[config.mk]
export PLATFORM = asap7
export DESIGN_NAME = de1_message_rotator
export DESIGN_NICKNAME = d
export VERILOG_FILES = /design/src/rtl/de1_pkg.sv /design/src/rtl/tick_prescaler.sv /design/src/rtl/de1_message_rotator.sv
export SDC_FILE = /design/constraint.sdc
export NUM_CORES = 1
export LEC_CHECK = 0
export BUFFER_PORTS_ARGS = -buffer_cell BUFx3_ASAP7_75t_R
export CAP_MARGIN = 40
export CORE_MARGIN = 1.2
export CORE_UTILIZATION = 45
export CORNER = WC
export DETAILED_ROUTE_END_ITERATION = 8
export GPL_ROUTABILITY_DRIVEN = 0
export GPL_TIMING_DRIVEN = 0
export PLACE_DENSITY = 0.69
export SYNTH_ARGS = -nofsm -noshare
export SYNTH_HDL_FRONTEND = slang
export SYNTH_SLANG_ARGS = --single-unit
[constraint.sdc]
# times in ps, capacitances in fF
create_clock -name clk -period 1580 [get_ports clk]
set_clock_uncertainty 20 [all_clocks]
set_input_delay 79 -clock clk [delete_from_list [all_inputs] [get_ports clk]]
set_output_delay 79 -clock clk [all_outputs]
set_load 10 [all_outputs]
[src/rtl/de1_pkg.sv]
// Shared constants for the "dE1" message rotator.
// Character codes, rotation directions and the reset message builder.
package de1_pkg;

  localparam logic [1:0] CHAR_D     = 2'b00;
  localparam logic [1:0] CHAR_E     = 2'b01;
  localparam logic [1:0] CHAR_1     = 2'b10;
  localparam logic [1:0] CHAR_BLANK = 2'b11;

  localparam logic DIR_LEFT  = 1'b0;
  localparam logic DIR_RIGHT = 1'b1;

  localparam int MAX_DISP = 32;

  // "dE1" on the leftmost displays, blanks elsewhere.
  // Result is MAX_DISP wide; callers keep the low 2*n bits.
  function automatic logic [2*MAX_DISP-1:0] reset_msg(input int n);
    logic [2*MAX_DISP-1:0] m;
    m = '1;
    for (int i = 0; i < MAX_DISP; i++) begin
      if (i == n - 1)
        m[2*i +: 2] = CHAR_D;
      else if (i == n - 2)
        m[2*i +: 2] = CHAR_E;
      else if (i == n - 3)
        m[2*i +: 2] = CHAR_1;
    end
    return m;
  endfunction

endpackage

[src/rtl/tick_prescaler.sv]
// Free-running divider producing one advance tick per TICK_DIV enabled cycles.
// Count holds while disabled; clr restarts it from zero.
module tick_prescaler #(
  parameter int TICK_DIV = 50_000_000
) (
  input  logic clk,
  input  logic resetn,
  input  logic en,
  input  logic clr,
  output logic tick
);

  localparam int CW = (TICK_DIV > 2) ? $clog2(TICK_DIV) : 1;
  localparam logic [CW-1:0] LAST = CW'(TICK_DIV - 1);

  logic [CW-1:0] cnt;

  assign tick = en & ~clr & (cnt == LAST);

  // Count 0..TICK_DIV-1 while enabled, wrap at the end.
  always_ff @(posedge clk) begin
    if (!resetn)
      cnt <= '0;
    else if (clr)
      cnt <= '0;
    else if (en)
      cnt <= (cnt == LAST) ? '0 : cnt + 1'b1;
  end

endmodule

[src/rtl/de1_message_rotator.sv]
// Rotates the "dE1" message across a bank of seven-segment decoders.
// Automatic (prescaled) or manual step-key rotation; load replaces it.
module de1_message_rotator
  import de1_pkg::*;
#(
  parameter int NUM_DISP = 4,
  parameter int TICK_DIV = 50_000_000
) (
  input  logic                        clk,
  input  logic                        resetn,
  input  logic                        run,
  input  logic                        dir,
  input  logic                        step,
  input  logic                        load,
  input  logic [2*NUM_DISP-1:0]       load_data,
  output logic [2*NUM_DISP-1:0]       codes,
  output logic                        shifted,
  output logic [$clog2(NUM_DISP)-1:0] pos
);

  localparam int W  = 2 * NUM_DISP;
  localparam int PW = $clog2(NUM_DISP);

  localparam logic [2*MAX_DISP-1:0] RST_FULL =
    reset_msg(NUM_DISP);
  localparam logic [W-1:0] RST_MSG = RST_FULL[W-1:0];
  localparam logic [PW-1:0] PMAX = PW'(NUM_DISP - 1);

  logic          tick;
  logic          step_q;
  logic          adv;
  logic [W-1:0]  codes_nx;
  logic [PW-1:0] pos_nx;

  tick_prescaler #(
    .TICK_DIV (TICK_DIV)
  ) u_presc (
    .clk    (clk),
    .resetn (resetn),
    .en     (run),
    .clr    (load),
    .tick   (tick)
  );

  // Load wins: a coincident advance is dropped.
  assign adv = ~load & (tick | (step & ~step_q & ~run));

  // Next message and rotation count.
  always_comb begin
    codes_nx = codes;
    pos_nx   = pos;
    unique case (1'b1)
      load: begin
        codes_nx = load_data;
        pos_nx   = '0;
      end
      adv && (dir == DIR_LEFT): begin
        codes_nx = {codes[W-3:0], codes[W-1:W-2]};
        pos_nx   = (pos == PMAX) ? '0 : pos + 1'b1;
      end
      adv && (dir == DIR_RIGHT): begin
        codes_nx = {codes[1:0], codes[W-1:2]};
        pos_nx   = (pos == '0) ? PMAX : pos - 1'b1;
      end
      default: ;
    endcase
  end

  // Registered code bus, pos, shift pulse and step history.
  always_ff @(posedge clk) begin
    if (!resetn) begin
      codes   <= RST_MSG;
      pos     <= '0;
      shifted <= 1'b0;
      step_q  <= 1'b0;
    end else begin
      codes   <= codes_nx;
      pos     <= pos_nx;
      shifted <= adv;
      step_q  <= step;
    end
  end

endmodule

Word-level counts from Yosys, hierarchy flattened
Index checks and enable logic that the tools add are counted.
{"block": "totals", "ff_bits": 38, "input_bits": 14, "output_inout_bits": 11, "wordCells": 31}
{"block": "op_classes", "n_eq_ne": 2, "n_mux": 5, "n_addsub": 3, "n_reduce_logical": 5, "bitwise_logic": 11}
{"cell": "adder 26 x 1 -> 26 bit, second input constant", "count": 1}
{"cell": "== test 26 bit, second input constant", "count": 1}
{"cell": "2-to-1 mux 26 bit", "count": 1}
{"cell": "one-hot mux 8 bit (3 select lines)", "count": 1}
{"cell": "one-hot mux 2 bit (3 select lines)", "count": 1}
{"cell": "bitwise AND 1 bit", "count": 5}
{"cell": "NOT 1 bit", "count": 5}
{"cell": "2-to-1 mux 2 bit", "count": 2}
{"cell": "nonzero test 3 bit", "count": 1}
{"cell": "adder 2 x 1 -> 2 bit, second input constant", "count": 1}
{"cell": "== test 2 bit, second input constant", "count": 1}
{"cell": "logical AND 1 bit", "count": 2}
{"cell": "zero test 2 bit", "count": 1}
{"cell": "OR reduction 2 bit", "count": 1}
{"cell": "subtractor 2 x 1 -> 2 bit, second input constant", "count": 1}
{"cell": "bitwise OR 1 bit", "count": 1}

Longest topological paths before layout
Gate-level depths: netlist (run 1).
{"block": "logic_depth", "depth_word": 7, "mapped_depth": 9, "mapped_depth_nobuf": 6}

Hierarchy
Synthesis (run 1) repeated with hierarchy kept, for this count alone.
{"block": "hier_totals", "hier_cells": 244, "area_unflattened_um2": 31.449}
{"module": "tick_prescaler", "cells_per_inst": 152, "instances": 1, "seq_area_each_um2": 7.582, "area_per_inst_um2": 20.427}
{"module": "de1_message_rotator", "cells_per_inst": 92, "instances": 1, "seq_area_each_um2": 3.499, "area_per_inst_um2": 11.022}

Worst setup path after synthesis (run 1)
OpenSTA, ideal clock, no wires.
{"block": "synth_path", "kind": "register to register", "startpoint": "reg u_presc.cnt[1]", "endpoint": "reg u_presc.cnt[25]", "required_ps": 1532.4, "path_stages_with_launch": 8, "period_less_slack_ps": 520.5, "setup_slack_ps": 1059.5, "arrival_time_ps": 472.9, "path_buffers": 1, "setup_ps": 27.6, "path_cell_list": "DFFHQNx1 -> OR5x1 -> OR5x1 -> BUFx3 -> OR4x1 -> OR4x1 -> XNOR2x1 -> AND2x4"}
{"block": "synth_between", "elab_chain_len": 2, "word_cells_on_any_way": 3, "cone_classes": "add/sub: 1; eq/ne: 1; mux: 1"}
{"item": "from (decl)", "line": "tick_prescaler.sv:16", "source": "logic [CW-1:0] cnt;"}
{"item": "from (signal assigned)", "line": "tick_prescaler.sv:27", "source": "cnt <= (cnt == LAST) ? '0 : cnt + 1'b1;"}
{"item": "adder 26 x 1 -> 26 bit / == test 26 bit (equally long branches)", "line": "tick_prescaler.sv:27"}
{"item": "2-to-1 mux 26 bit (*)", "line": "tick_prescaler.sv:27"}
Every way passes the cells marked *; elsewhere a longest branch is shown, timed or not.
A chain may end at the register's enable or synchronous reset.

Worst setup path in the final report (run 1)
Same ends and word-level chain as after synthesis.

==> impl_metrics.csv, run 1 <==
group,metric,value,unit
floorplanning,pin_count,25,
sta,tns,0,ps
worst_setup_path,critPathKind,"flip-flop to flip-flop",
floorplanning,core,59.2,um^2
clocking,insertion_delay,80,ps
worst_hold_path,hold_class,"input pin to flip-flop",
synth,yosys_warnings,1,
synth,synth_cell_types,25,
worst_hold_path,whs_path_depth,2,
grt,grt-ovfl-total,0,
power_and_ir_drop,finalPower,43.5,uW
worst_setup_path,r2r-start,"u_presc.cnt[1]$_SDFFE_PP0P_",
drt,dr.first_iter.drc_count,76,
worst_setup_path,slowest_stage,"DFFHQNx1",
grt,grt_pass1_vias,1810,
layout,syn_to_final_growth,15.9,%
drt,totalWireLength,459,um
sta,setup_viol,0,
sta,slew_headroom,66.7,%
sta,fmax,1.81,GHz
synth,netlist_instances,222,
sta,worst_slew_pin_slew,107,ps
run_status,status,"completed",
drt,drcViolationCount,0,
floorplanning,rows,28,
worst_setup_path,r2r_cells,7,
job,maxCapViolations,0,
floorplanning,die_area,106,um^2
worst_setup_path,worstPathMaxFanout,8,
clocking,clock-root-buffer,"BUFx2",
grt,grt_pass1_wl,799,um
synth,syn_nets,236,
worst_setup_path,rr_endpoint,"u_presc.cnt[25]$_SDFFE_PP0P_",
floorplanning,die_width,10.3,um
clocking,cts_tree,"built",
floorplanning,fp.dieH,10.3,um
drt,vias,1871,
layout,insertedDiodeCount,0,
sta,drv_slew,0,
synth,yosys.area_share.simple,32.7,%
worst_hold_path,min_to,"u_presc.cnt[0]$_SDFFE_PP0P_",
drt,post_drt_wl_per_cell,1.48,um
clocking,clockBufferDepth,2,
sta,min_period,552,ps
worst_setup_path,critPathBufInv,1,
synth,syn_avg_cell_area,0.127,um^2
worst_setup_path,crit_family,"simple AND/OR/NAND/NOR gates",
layout,drive_gt1_share,40.2,%
sta,fin_crit_sh,35.0,%
synth,synth_flop_cell,"DFFHQNx1",
worst_setup_path,critPathLaunch,"u_presc.cnt[1]$_SDFFE_PP0P_",
drt,drtAntennaViolNets,0,
sta,rsz0062_at_grt,"false",
place,hpwl,342,um
synth,synth-async-reset-ratio,0,%
worst_hold_path,min-delay-start,"run",
layout,nets,267,
drt,m3_length,210,um
clocking,ctsHoldBuffers,0,
synth,synth_compound_area_share,13.0,%
synth,synth_comb_area_leader,"simple AND/OR/NAND/NOR gates",
sta,finalHoldViolations,0,
worst_setup_path,crit_chain,"OR5x1, OR5x1, BUFx3, OR4x1, OR4x1, XNOR2x1, AND2x4",
synth,synth_seq_cells,38,
clocking,ctsHtreeMaxLevel,2,
clocking,cts_inserted_buffers,5,
clocking,post-cts-setup-buffers,0,
floorplanning,initial_core_util,47.5,%
synth,synthAdderAreaFrac,0,%
synth,ys_seq_area_share,39.4,%
power_and_ir_drop,peakVddDrop,341,uV
worst_setup_path,crit_path_max_incr_delay,121,ps
worst_setup_path,ff2ff_setup_slack,1028,ps
drt,drt_first_pass_iters,4,
synth,synth_xor_area_share,7.47,%
sta,whs,10.2,ps
worst_setup_path,critPathRequiredTime,1619,ps
clocking,post_cts_resized,0,
grt,grt_util_all_layers,5.54,%
drt,dr_wl_m4,28,um
synth,syn_area,28.1,um^2
worst_setup_path,crit_arrival,592,ps
grt,grt_max_degree,12,
power_and_ir_drop,power.leakage,0.406,uW
power_and_ir_drop,pwr_density_cell,1330,nW/um^2
worst_setup_path,end_kind,"flip-flop",
worst_setup_path,worstSetupStartpointType,"flip-flop",
drt,m2Wirelength,201,um
place,io_buffer_count,23,
drt,via_per_inst,6.04,
clocking,path_clk_slew,59,ps
drt,top_layer_used,"M5",
clocking,clock_sinks,38,
==> per-stage QoR <==
stage / utilization [%] / area (um^2) / std cells / worst slack [ps]
CTS: 54.9 / 32.5 / 309 / 1029
finish: 55.0 / 32.6 / 310 / 1028
detailed placement: 53.6 / 31.8 / 301 / 1038
floorplan: - / 28.1 / 222 / 1060
global placement: 53.6 / 31.8 / 301 / 1040
global route: 55.0 / 32.6 / 310 / 1013
==> registers in the layout, indices dropped and copies added (netlist names) <==
register,cells
u_presc.cnt,26
codes,8
pos,2
shifted,1
step_q,1
==> layer usage <==
| metal | vias to the layer above | global-route usage (%) |
|---|---|---|
| M7 | - | 0 |
| M6 | 0 | 0 |
| M5 | 0 | 1.89 |
| M4 | 20 | 1.64 |
| M3 | 82 | 10.4 |
| M2 | 969 | 12.9 |
| M1 | 800 | - |
==> cell type report <==
type | count | area [um^2]
repair buffers | 24 | 2.08
plain buffers | 13 | 0.962
inverters | 26 | 1.14
fillers | 347 | 26.6
well taps | 56 | 1.63
clock buffers | 8 | 0.758
flip-flops and latches | 38 | 11.1
multi-input cells | 145 | 14.9
==> placed cells by master, fill, tap and decap left out <==
cell type   n
XNOR2x2     5
AND4x1      3
BUFx4f      1
DFFHQNx1   38
OR5x1       4
OA21x2      4
NOR2x1      7
BUFx10      1
OR2x2       9
OA211x2    12
AND3x1     16
AOI21x1     4
OR3x1      10
BUFx3      24
AND5x1      1
OAI21x1     5
OR4x1       8
INVx1      26
AND2x4      1
AND2x2     19
BUFx2      19
AO221x1     3
AO21x1      4
NOR3x1      1
XNOR2x1     1
XOR2x2      7
NAND2x1    21
==> cells by family after synthesis <==
family | after synthesis
simple gates | 100
flops | 38
compound gates | 32
buf+inv | 39
xor+xnor | 13
==> cell usage after synthesis, types with 4 or more instances <==
cell | count | area share, %
AND2x2 | 19 | 5.9
AND3x1 | 16 | 5.0
AO21x1 | 4 | 1.2
AOI21x1 | 4 | 1.7
BUFx2 | 12 | 3.1
DFFHQNx1 | 38 | 39
INVx1 | 26 | 4.0
NAND2x1 | 21 | 6.5
NOR2x1 | 7 | 2.2
OA211x2 | 12 | 5.0
OA21x2 | 4 | 1.5
OAI21x1 | 5 | 2.1
OR2x2 | 9 | 2.8
OR3x1 | 10 | 3.1
OR4x1 | 8 | 2.9
OR5x1 | 4 | 1.7
XNOR2x2 | 5 | 2.9
XOR2x2 | 7 | 4.0
==> worst max path at each step <==
stage                                         endpoint  slack (ps)  depth (start not counted)
after floorplan           u_presc.cnt[25]$_SDFFE_PP0P_        1060                          7
after global placement           codes[2]$_SDFFE_PN0P_        1040                          9
after detailed placement         codes[6]$_SDFFE_PN0P_        1038                          9
after CTS                 u_presc.cnt[25]$_SDFFE_PP0P_        1029                          7
after global routing      u_presc.cnt[25]$_SDFFE_PP0P_        1013                          7
final                     u_presc.cnt[25]$_SDFFE_PP0P_        1028                          7
==> report_power, final <==
group	internal, uW	leakage, uW	total (uW)	switching [uW]
clock network	5.98	0.0118	13.2	7.24
logic	2.90	0.293	6.87	3.68
registers	22.8	0.101	23.4	0.490
Power figures use the tool's default switching activity.
==> run 2: changes to the inputs <==
==> constraint.sdc (replaced) <==
# times in ps, capacitances in fF
create_clock -name clk -period 550 [get_ports clk]
set_clock_uncertainty 20 [all_clocks]
set_input_delay 27.5 -clock clk [delete_from_list [all_inputs] [get_ports clk]]
set_output_delay 27.5 -clock clk [all_outputs]
set_load 10 [all_outputs]
==> run 2 against run 1 <==
  * Maximum frequency rose by 3.3%
  * Flip-flop and latch count did not move
  * Power rose to 2.9 times the previous value
  * Global-route usage rose by 0.18 points
  * Count of clock-buffer cells in the layout did not move
  * Cell count rose by 9.4%
  * Via count rose by 8.6%
  * Clock power rose to 2.9 times the previous value
  * Largest cell class unchanged
  * Largest power group unchanged
  * Highest routed layer unchanged
==> impl_metrics.csv, run 2 (same netlist as run 1, synthesis figures left out) <==
group,metric,value,unit
run_status,status,"completed",
sta,drv_slew,0,
job,maxCapViolations,0,
worst_setup_path,crit_path_max_incr_delay,112,ps
place,hpwl,342,um
floorplanning,initial_core_util,47.5,%
layout,final_cell_mix,"BUFx2, DFFHQNx1, INVx1, BUFx3, NAND2x1",
sta,setup_viol,0,
floorplanning,pin_count,25,
worst_setup_path,slowest_stage,"DFFHQNx1",
sta,fin_crit_sh,97.2,%
worst_setup_path,crit_family,"simple AND/OR/NAND/NOR gates",
sta,finalHoldViolations,0,
power_and_ir_drop,peakVddDrop,977,uV
grt,grt-ovfl-total,0,
sta,setup_ws,15.6,ps
drt,dr.first_iter.drc_count,87,
drt,drcViolationCount,0,
clocking,clock-root-buffer,"BUFx2",
clocking,insertion_delay,81,ps
layout,largest_reg_flops,26,
sta,slew_headroom,66.1,%
layout,layout_commonest_cell,"BUFx2",
sta,tns,0,ps
layout,n_fill_cell,340,
worst_setup_path,end_kind,"flip-flop",
floorplanning,rows,28,
worst_setup_path,ff2ff_setup_slack,16,ps
floorplanning,core,59.2,um^2
worst_hold_path,whs_path_depth,5,
place,place_ws,8.27,ps
sta,worst_slew_pin_slew,109,ps
layout,nets,296,
floorplanning,fp.dieH,10.3,um
grt,grt_max_degree,12,
drt,m3_length,227,um
floorplanning,die_width,10.3,um
floorplanning,die_area,106,um^2
drt,totalWireLength,486,um
drt,post_drt_wl_per_cell,1.43,um
worst_setup_path,crit_chain,"OR5x1, OR5x1, BUFx3, OR4x1, OR4x1, XNOR2x1, AND2x4",
worst_setup_path,r2r_cells,7,
clocking,clockBufferDepth,2,
worst_setup_path,crit_arrival,574,ps
drt,via_per_inst,5.99,
worst_setup_path,worstPathMaxFanout,8,
layout,top_register,"u_presc.cnt",
power_and_ir_drop,pwr_density_cell,3630,nW/um^2
worst_setup_path,r2r-start,"u_presc.cnt[6]$_SDFFE_PP0P_",
layout,insertedDiodeCount,0,
worst_setup_path,critPathBufInv,1,
clocking,cts_inserted_buffers,5,
drt,drt_first_pass_iters,2,
layout,top_regs,"u_presc.cnt x26, codes x8, pos x2",
drt,dr_wl_m4,32,um
worst_setup_path,rr_endpoint,"u_presc.cnt[25]$_SDFFE_PP0P_",
clocking,clock_sinks,38,
clocking,cts_tree,"built",
drt,vias,2032,
worst_setup_path,critPathLaunch,"u_presc.cnt[6]$_SDFFE_PP0P_",
drt,m2Wirelength,205,um
sta,rsz0062_at_grt,"false",
worst_setup_path,path_depth,7,
layout,syn_to_final_growth,23.5,%
sta,fmax,1.87,GHz
grt,grt_util_all_layers,5.72,%
clocking,path_clk_slew,53,ps
sta,min_period,534,ps
worst_setup_path,worstSetupStartpointType,"flip-flop",
power_and_ir_drop,power.leakage,0.443,uW
grt,grt_pass1_wl,821,um
worst_hold_path,min-delay-start,"load_data[1]",
worst_setup_path,critPathKind,"flip-flop to flip-flop",
worst_hold_path,hold_class,"input pin to flip-flop",
worst_setup_path,critPathRequiredTime,590,ps
clocking,ctsHtreeMaxLevel,2,
place,io_buffer_count,23,
layout,drive_gt1_share,46.3,%
drt,drtAntennaViolNets,0,
worst_setup_path,endpoint,"u_presc.cnt[25]$_SDFFE_PP0P_",
grt,grt_pass1_vias,1876,
## run 2: cell types whose count changed in the layout (fill, tap and decap cells not counted)
cell   delta
BUFx3     +1
BUFx2    +28
## run 2: worst min path at each step
stage                            endpoint  slack, ps
CTS                     step_q$_SDFF_PN0_          1
global route        codes[1]$_SDFFE_PN1P_          6
finish              codes[1]$_SDFFE_PN1P_          8
floorplan               step_q$_SDFF_PN0_         18
global placement        step_q$_SDFF_PN0_         44
detailed placement      step_q$_SDFF_PN0_         44
## run 2: where the power goes
part           internal [uW]  switching, uW
Clock                   17.2           21.0
Combinational           9.50           11.1
Sequential              65.4           1.32
## run 2: worst register-to-register path: stages, from the launching register on
cell      delay, ps
DFFHQNx1        112
OR5x1            76
OR5x1            74
BUFx3            40
OR4x1            69
OR4x1            71
XNOR2x1          23
AND2x4           30
## run 2: layer usage
layer | vias up | track usage, % | share of wire, %
M1 | 858 | - | -
M3 | 99 | 10.8 | 47
M7 | - | 0 | 0
M2 | 1057 | 13.1 | 42
M5 | 0 | 2.24 | 4.3
M6 | 0 | 0 | 0
M4 | 18 | 1.67 | 6.6
## run 2: area by class of cell
type	instances	area (um^2)	share of cell area (%)
Timing Repair Buffer	53	4.20	12.1
Sequential cell	38	11.1	31.9
Inverter	26	1.14	3.28
Clock buffer	8	0.758	2.18
Multi-Input combinational cell	145	14.9	43.0
Tap cell	56	1.63	4.70
Buffer	13	0.977	2.81
## run 2: through the flow
step                utilization [%]  hold WS [ps]  instances  area, um^2  total power (uW)
floorplan                         -          18.5        222        28.1              84.0
global placement               53.6          44.4        301        31.8              88.8
detailed placement             53.6          44.3        301        31.8              88.8
CTS                            56.8          1.35        324        33.6               126
global route                   58.6          5.54        339        34.7               129
finish                         58.6          8.06        339        34.7               126
## run 2: repair_timing
action                                  4_1_cts  5_1_grt
gates resized for setup                       0        1
hold buffers                                 14        1
setup buffers                                 1       14
hold endpoints to repair                     11        1
pin swaps                                     0        1
endpoints found under the setup margin        1        6
==> run 3: changes to the inputs <==
--- a/config.mk
+++ b/config.mk
@@ -7,7 +7,7 @@
 export LEC_CHECK = 0
 export BUFFER_PORTS_ARGS = -buffer_cell BUFx3_ASAP7_75t_R
 export CAP_MARGIN = 40
-export CORE_MARGIN = 1.2
+export CORE_ASPECT_RATIO = 1.5
 export CORE_UTILIZATION = 45
 export CORNER = WC
 export DETAILED_ROUTE_END_ITERATION = 8
==> constraint.sdc (replaced) <==
# times in ps, capacitances in fF
create_clock -name clk -period 520 [get_ports clk]
set_clock_uncertainty 20 [all_clocks]
set_input_delay 26 -clock clk [delete_from_list [all_inputs] [get_ports clk]]
set_output_delay 26 -clock clk [all_outputs]
set_load 10 [all_outputs]
==> run 3 against run 2 <==
  * Global-route usage up 0.87 points
  * Count of clock-buffer cells in the layout down 2
  * Cell count up 4.1%
  * Flip-flop and latch count unchanged
  * Critical endpoint is now u_presc.cnt[19]$_SDFFE_PP0P_
  * First-iteration DRC count down 72%
  * Via count down 1.4%
  * Critical path depth down 1
  * Sequential power up 5.8%
  * Die area down 7.0%
  * Maximum frequency up 5.5%
  * Sequential share of layout area down 0.27 points
  * Combinational power up 8%
==> impl_metrics.csv, run 3 (same netlist as run 1, synthesis figures left out) <==
group,metric,value,unit
sta,tns,0,ps
floorplanning,initial_core_util,46.3,%
drt,post_drt_wl_per_cell,1.40,um
worst_setup_path,critPathRequiredTime,559,ps
worst_setup_path,worstPathMaxFanout,4,
layout,drive_gt1_share,46.3,%
floorplanning,core,60.7,um^2
layout,final_cell_mix,"BUFx2, DFFHQNx1, INVx1, BUFx3, NAND2x1",
job,maxCapViolations,0,
drt,dr.first_iter.drc_count,24,
sta,fmax,1.97,GHz
layout,top_register,"u_presc.cnt",
floorplanning,die_width,8.45,um
floorplanning,die_area,98.7,um^2
worst_setup_path,crit_chain,"OR5x1, OR5x1, OR2x2, OR4x1, XOR2x2, AND2x2",
worst_setup_path,cp_common_cell,"OR5x1",
worst_setup_path,crit_family,"simple AND/OR/NAND/NOR gates",
worst_setup_path,crit_path_max_incr_delay,103,ps
worst_setup_path,crit_arrival,545,ps
drt,drt_first_pass_iters,4,
sta,finalHoldViolations,0,
grt,grt_util_all_layers,6.58,%
sta,setup_viol,0,
place,io_buffer_count,23,
power_and_ir_drop,power.leakage,0.441,uW
worst_setup_path,critPathBufInv,0,
sta,fin_crit_sh,97.5,%
layout,syn_to_final_growth,24.5,%
run_status,status,"completed",
drt,via_per_inst,5.68,
grt,grt_max_degree,13,
layout,fin_area,35.0,um^2
power_and_ir_drop,pwr_density_cell,3660,nW/um^2
sta,slew_headroom,65.3,%
worst_setup_path,critPathKind,"flip-flop to flip-flop",
worst_setup_path,end_kind,"flip-flop",
clocking,cts_inserted_buffers,5,
clocking,clock-root-buffer,"BUFx2",
layout,largest_reg_flops,26,
clocking,path_clk_slew,57,ps
worst_setup_path,worstSetupStartpointType,"flip-flop",
floorplanning,rows,35,
drt,drtAntennaViolNets,0,
place,hpwl,350,um
clocking,clockBufferDepth,2,
clocking,insertion_delay,81,ps
sta,drv_slew,0,
sta,rsz0062_at_grt,"false",
drt,drcViolationCount,0,
place,place_area,32.2,um^2
grt,grt_pass1_vias,1978,
worst_setup_path,slowest_stage,"DFFHQNx1",
floorplanning,fp.dieH,11.7,um
clocking,ctsHtreeMaxLevel,2,
power_and_ir_drop,peakVddDrop,978,uV
sta,worst_slew_pin_slew,111,ps
layout,layout_commonest_cell,"BUFx2",
layout,fin_util,57.6,%
drt,totalWireLength,495,um
layout,insertedDiodeCount,0,
grt,grt_pass1_wl,827,um
layout,nets,296,
floorplanning,pin_count,25,
worst_hold_path,hold_class,"input pin to flip-flop",
grt,grt-ovfl-total,0,
drt,vias,2004,
clocking,clock_sinks,38,
clocking,cts_tree,"built",
sta,min_period,507,ps
layout,top_regs,"u_presc.cnt x26, codes x8, pos x2",
[run 3: cell count changes in the layout (fill, tap and decap cells not counted)]
cell and delta:
INVx3 +2, BUFx2 -2, BUFx10 -1, BUFx3 +1
[run 3: tightest hold or removal path: cells and delay by family]
family | cells | cell delay, ps
compound gates | 1 | 34
buf+inv | 3 | 80
[run 3: what timing repair did]
item	CTS	global route
resized for setup	1	0
gates cloned	0	0
endpoints found under the hold margin	12	0
endpoints found under the setup margin	7	5
setup buffers	12	4
hold buffers	16	0
pin swaps	2	1
[run 3: through the flow]
stage	hold slack, ps	setup slack, ps	power (uW)	instances
after floorplan	17.0	0.570	88.8	222
after global routing	3.84	1.74	133	353
after global placement	43.9	-24.7	93.9	315
after CTS	6.53	3.07	129	350
final	9.13	13.2	128	353
after detailed placement	43.6	-26.2	93.9	315
[run 3: layer usage]
metal / routed length, um / vias to the layer above / track usage [%]
M1: - / 859 / -
M3: 268 / 63 / 15.3
M7: 0 / - / 0
M6: 0 / 0 / 0
M2: 175 / 1066 / 12.1
M5: 12 / 0 / 1.99
M4: 38 / 16 / 2.31
[run 3: final cells by class]
class / instances / area (um^2)
Multi-Input combinational cell: 145 / 14.9
Clock buffer: 6 / 0.481
Buffer: 11 / 0.816
Timing Repair Buffer: 55 / 4.37
Fill cell: 334 / 25.7
Inverter: 26 / 1.14
Sequential cell: 38 / 11.1
Clock inverter: 2 / 0.146
Tap cell: 70 / 2.04
[run 3: worst paths after layout]
kind	start	endpoint	slack, ps	cells after the start
worst max-delay path	u_presc.cnt[10]$_SDFFE_PP0P_	u_presc.cnt[19]$_SDFFE_PP0P_	13	6
worst min-delay path	run	u_presc.cnt[0]$_SDFFE_PP0P_	9	4
worst max register to register	u_presc.cnt[10]$_SDFFE_PP0P_	u_presc.cnt[19]$_SDFFE_PP0P_	13	6
worst min register to register	u_presc.cnt[15]$_SDFFE_PP0P_	u_presc.cnt[15]$_SDFFE_PP0P_	77	2
[run 3: power by group]
part / switching, uW / leakage (uW) / internal, uW / total [uW]
clock network: 23.1 / 0.00872 / 11.8 / 34.9
logic: 11.9 / 0.332 / 10.3 / 22.6
registers: 1.36 / 0.101 / 69.2 / 70.7
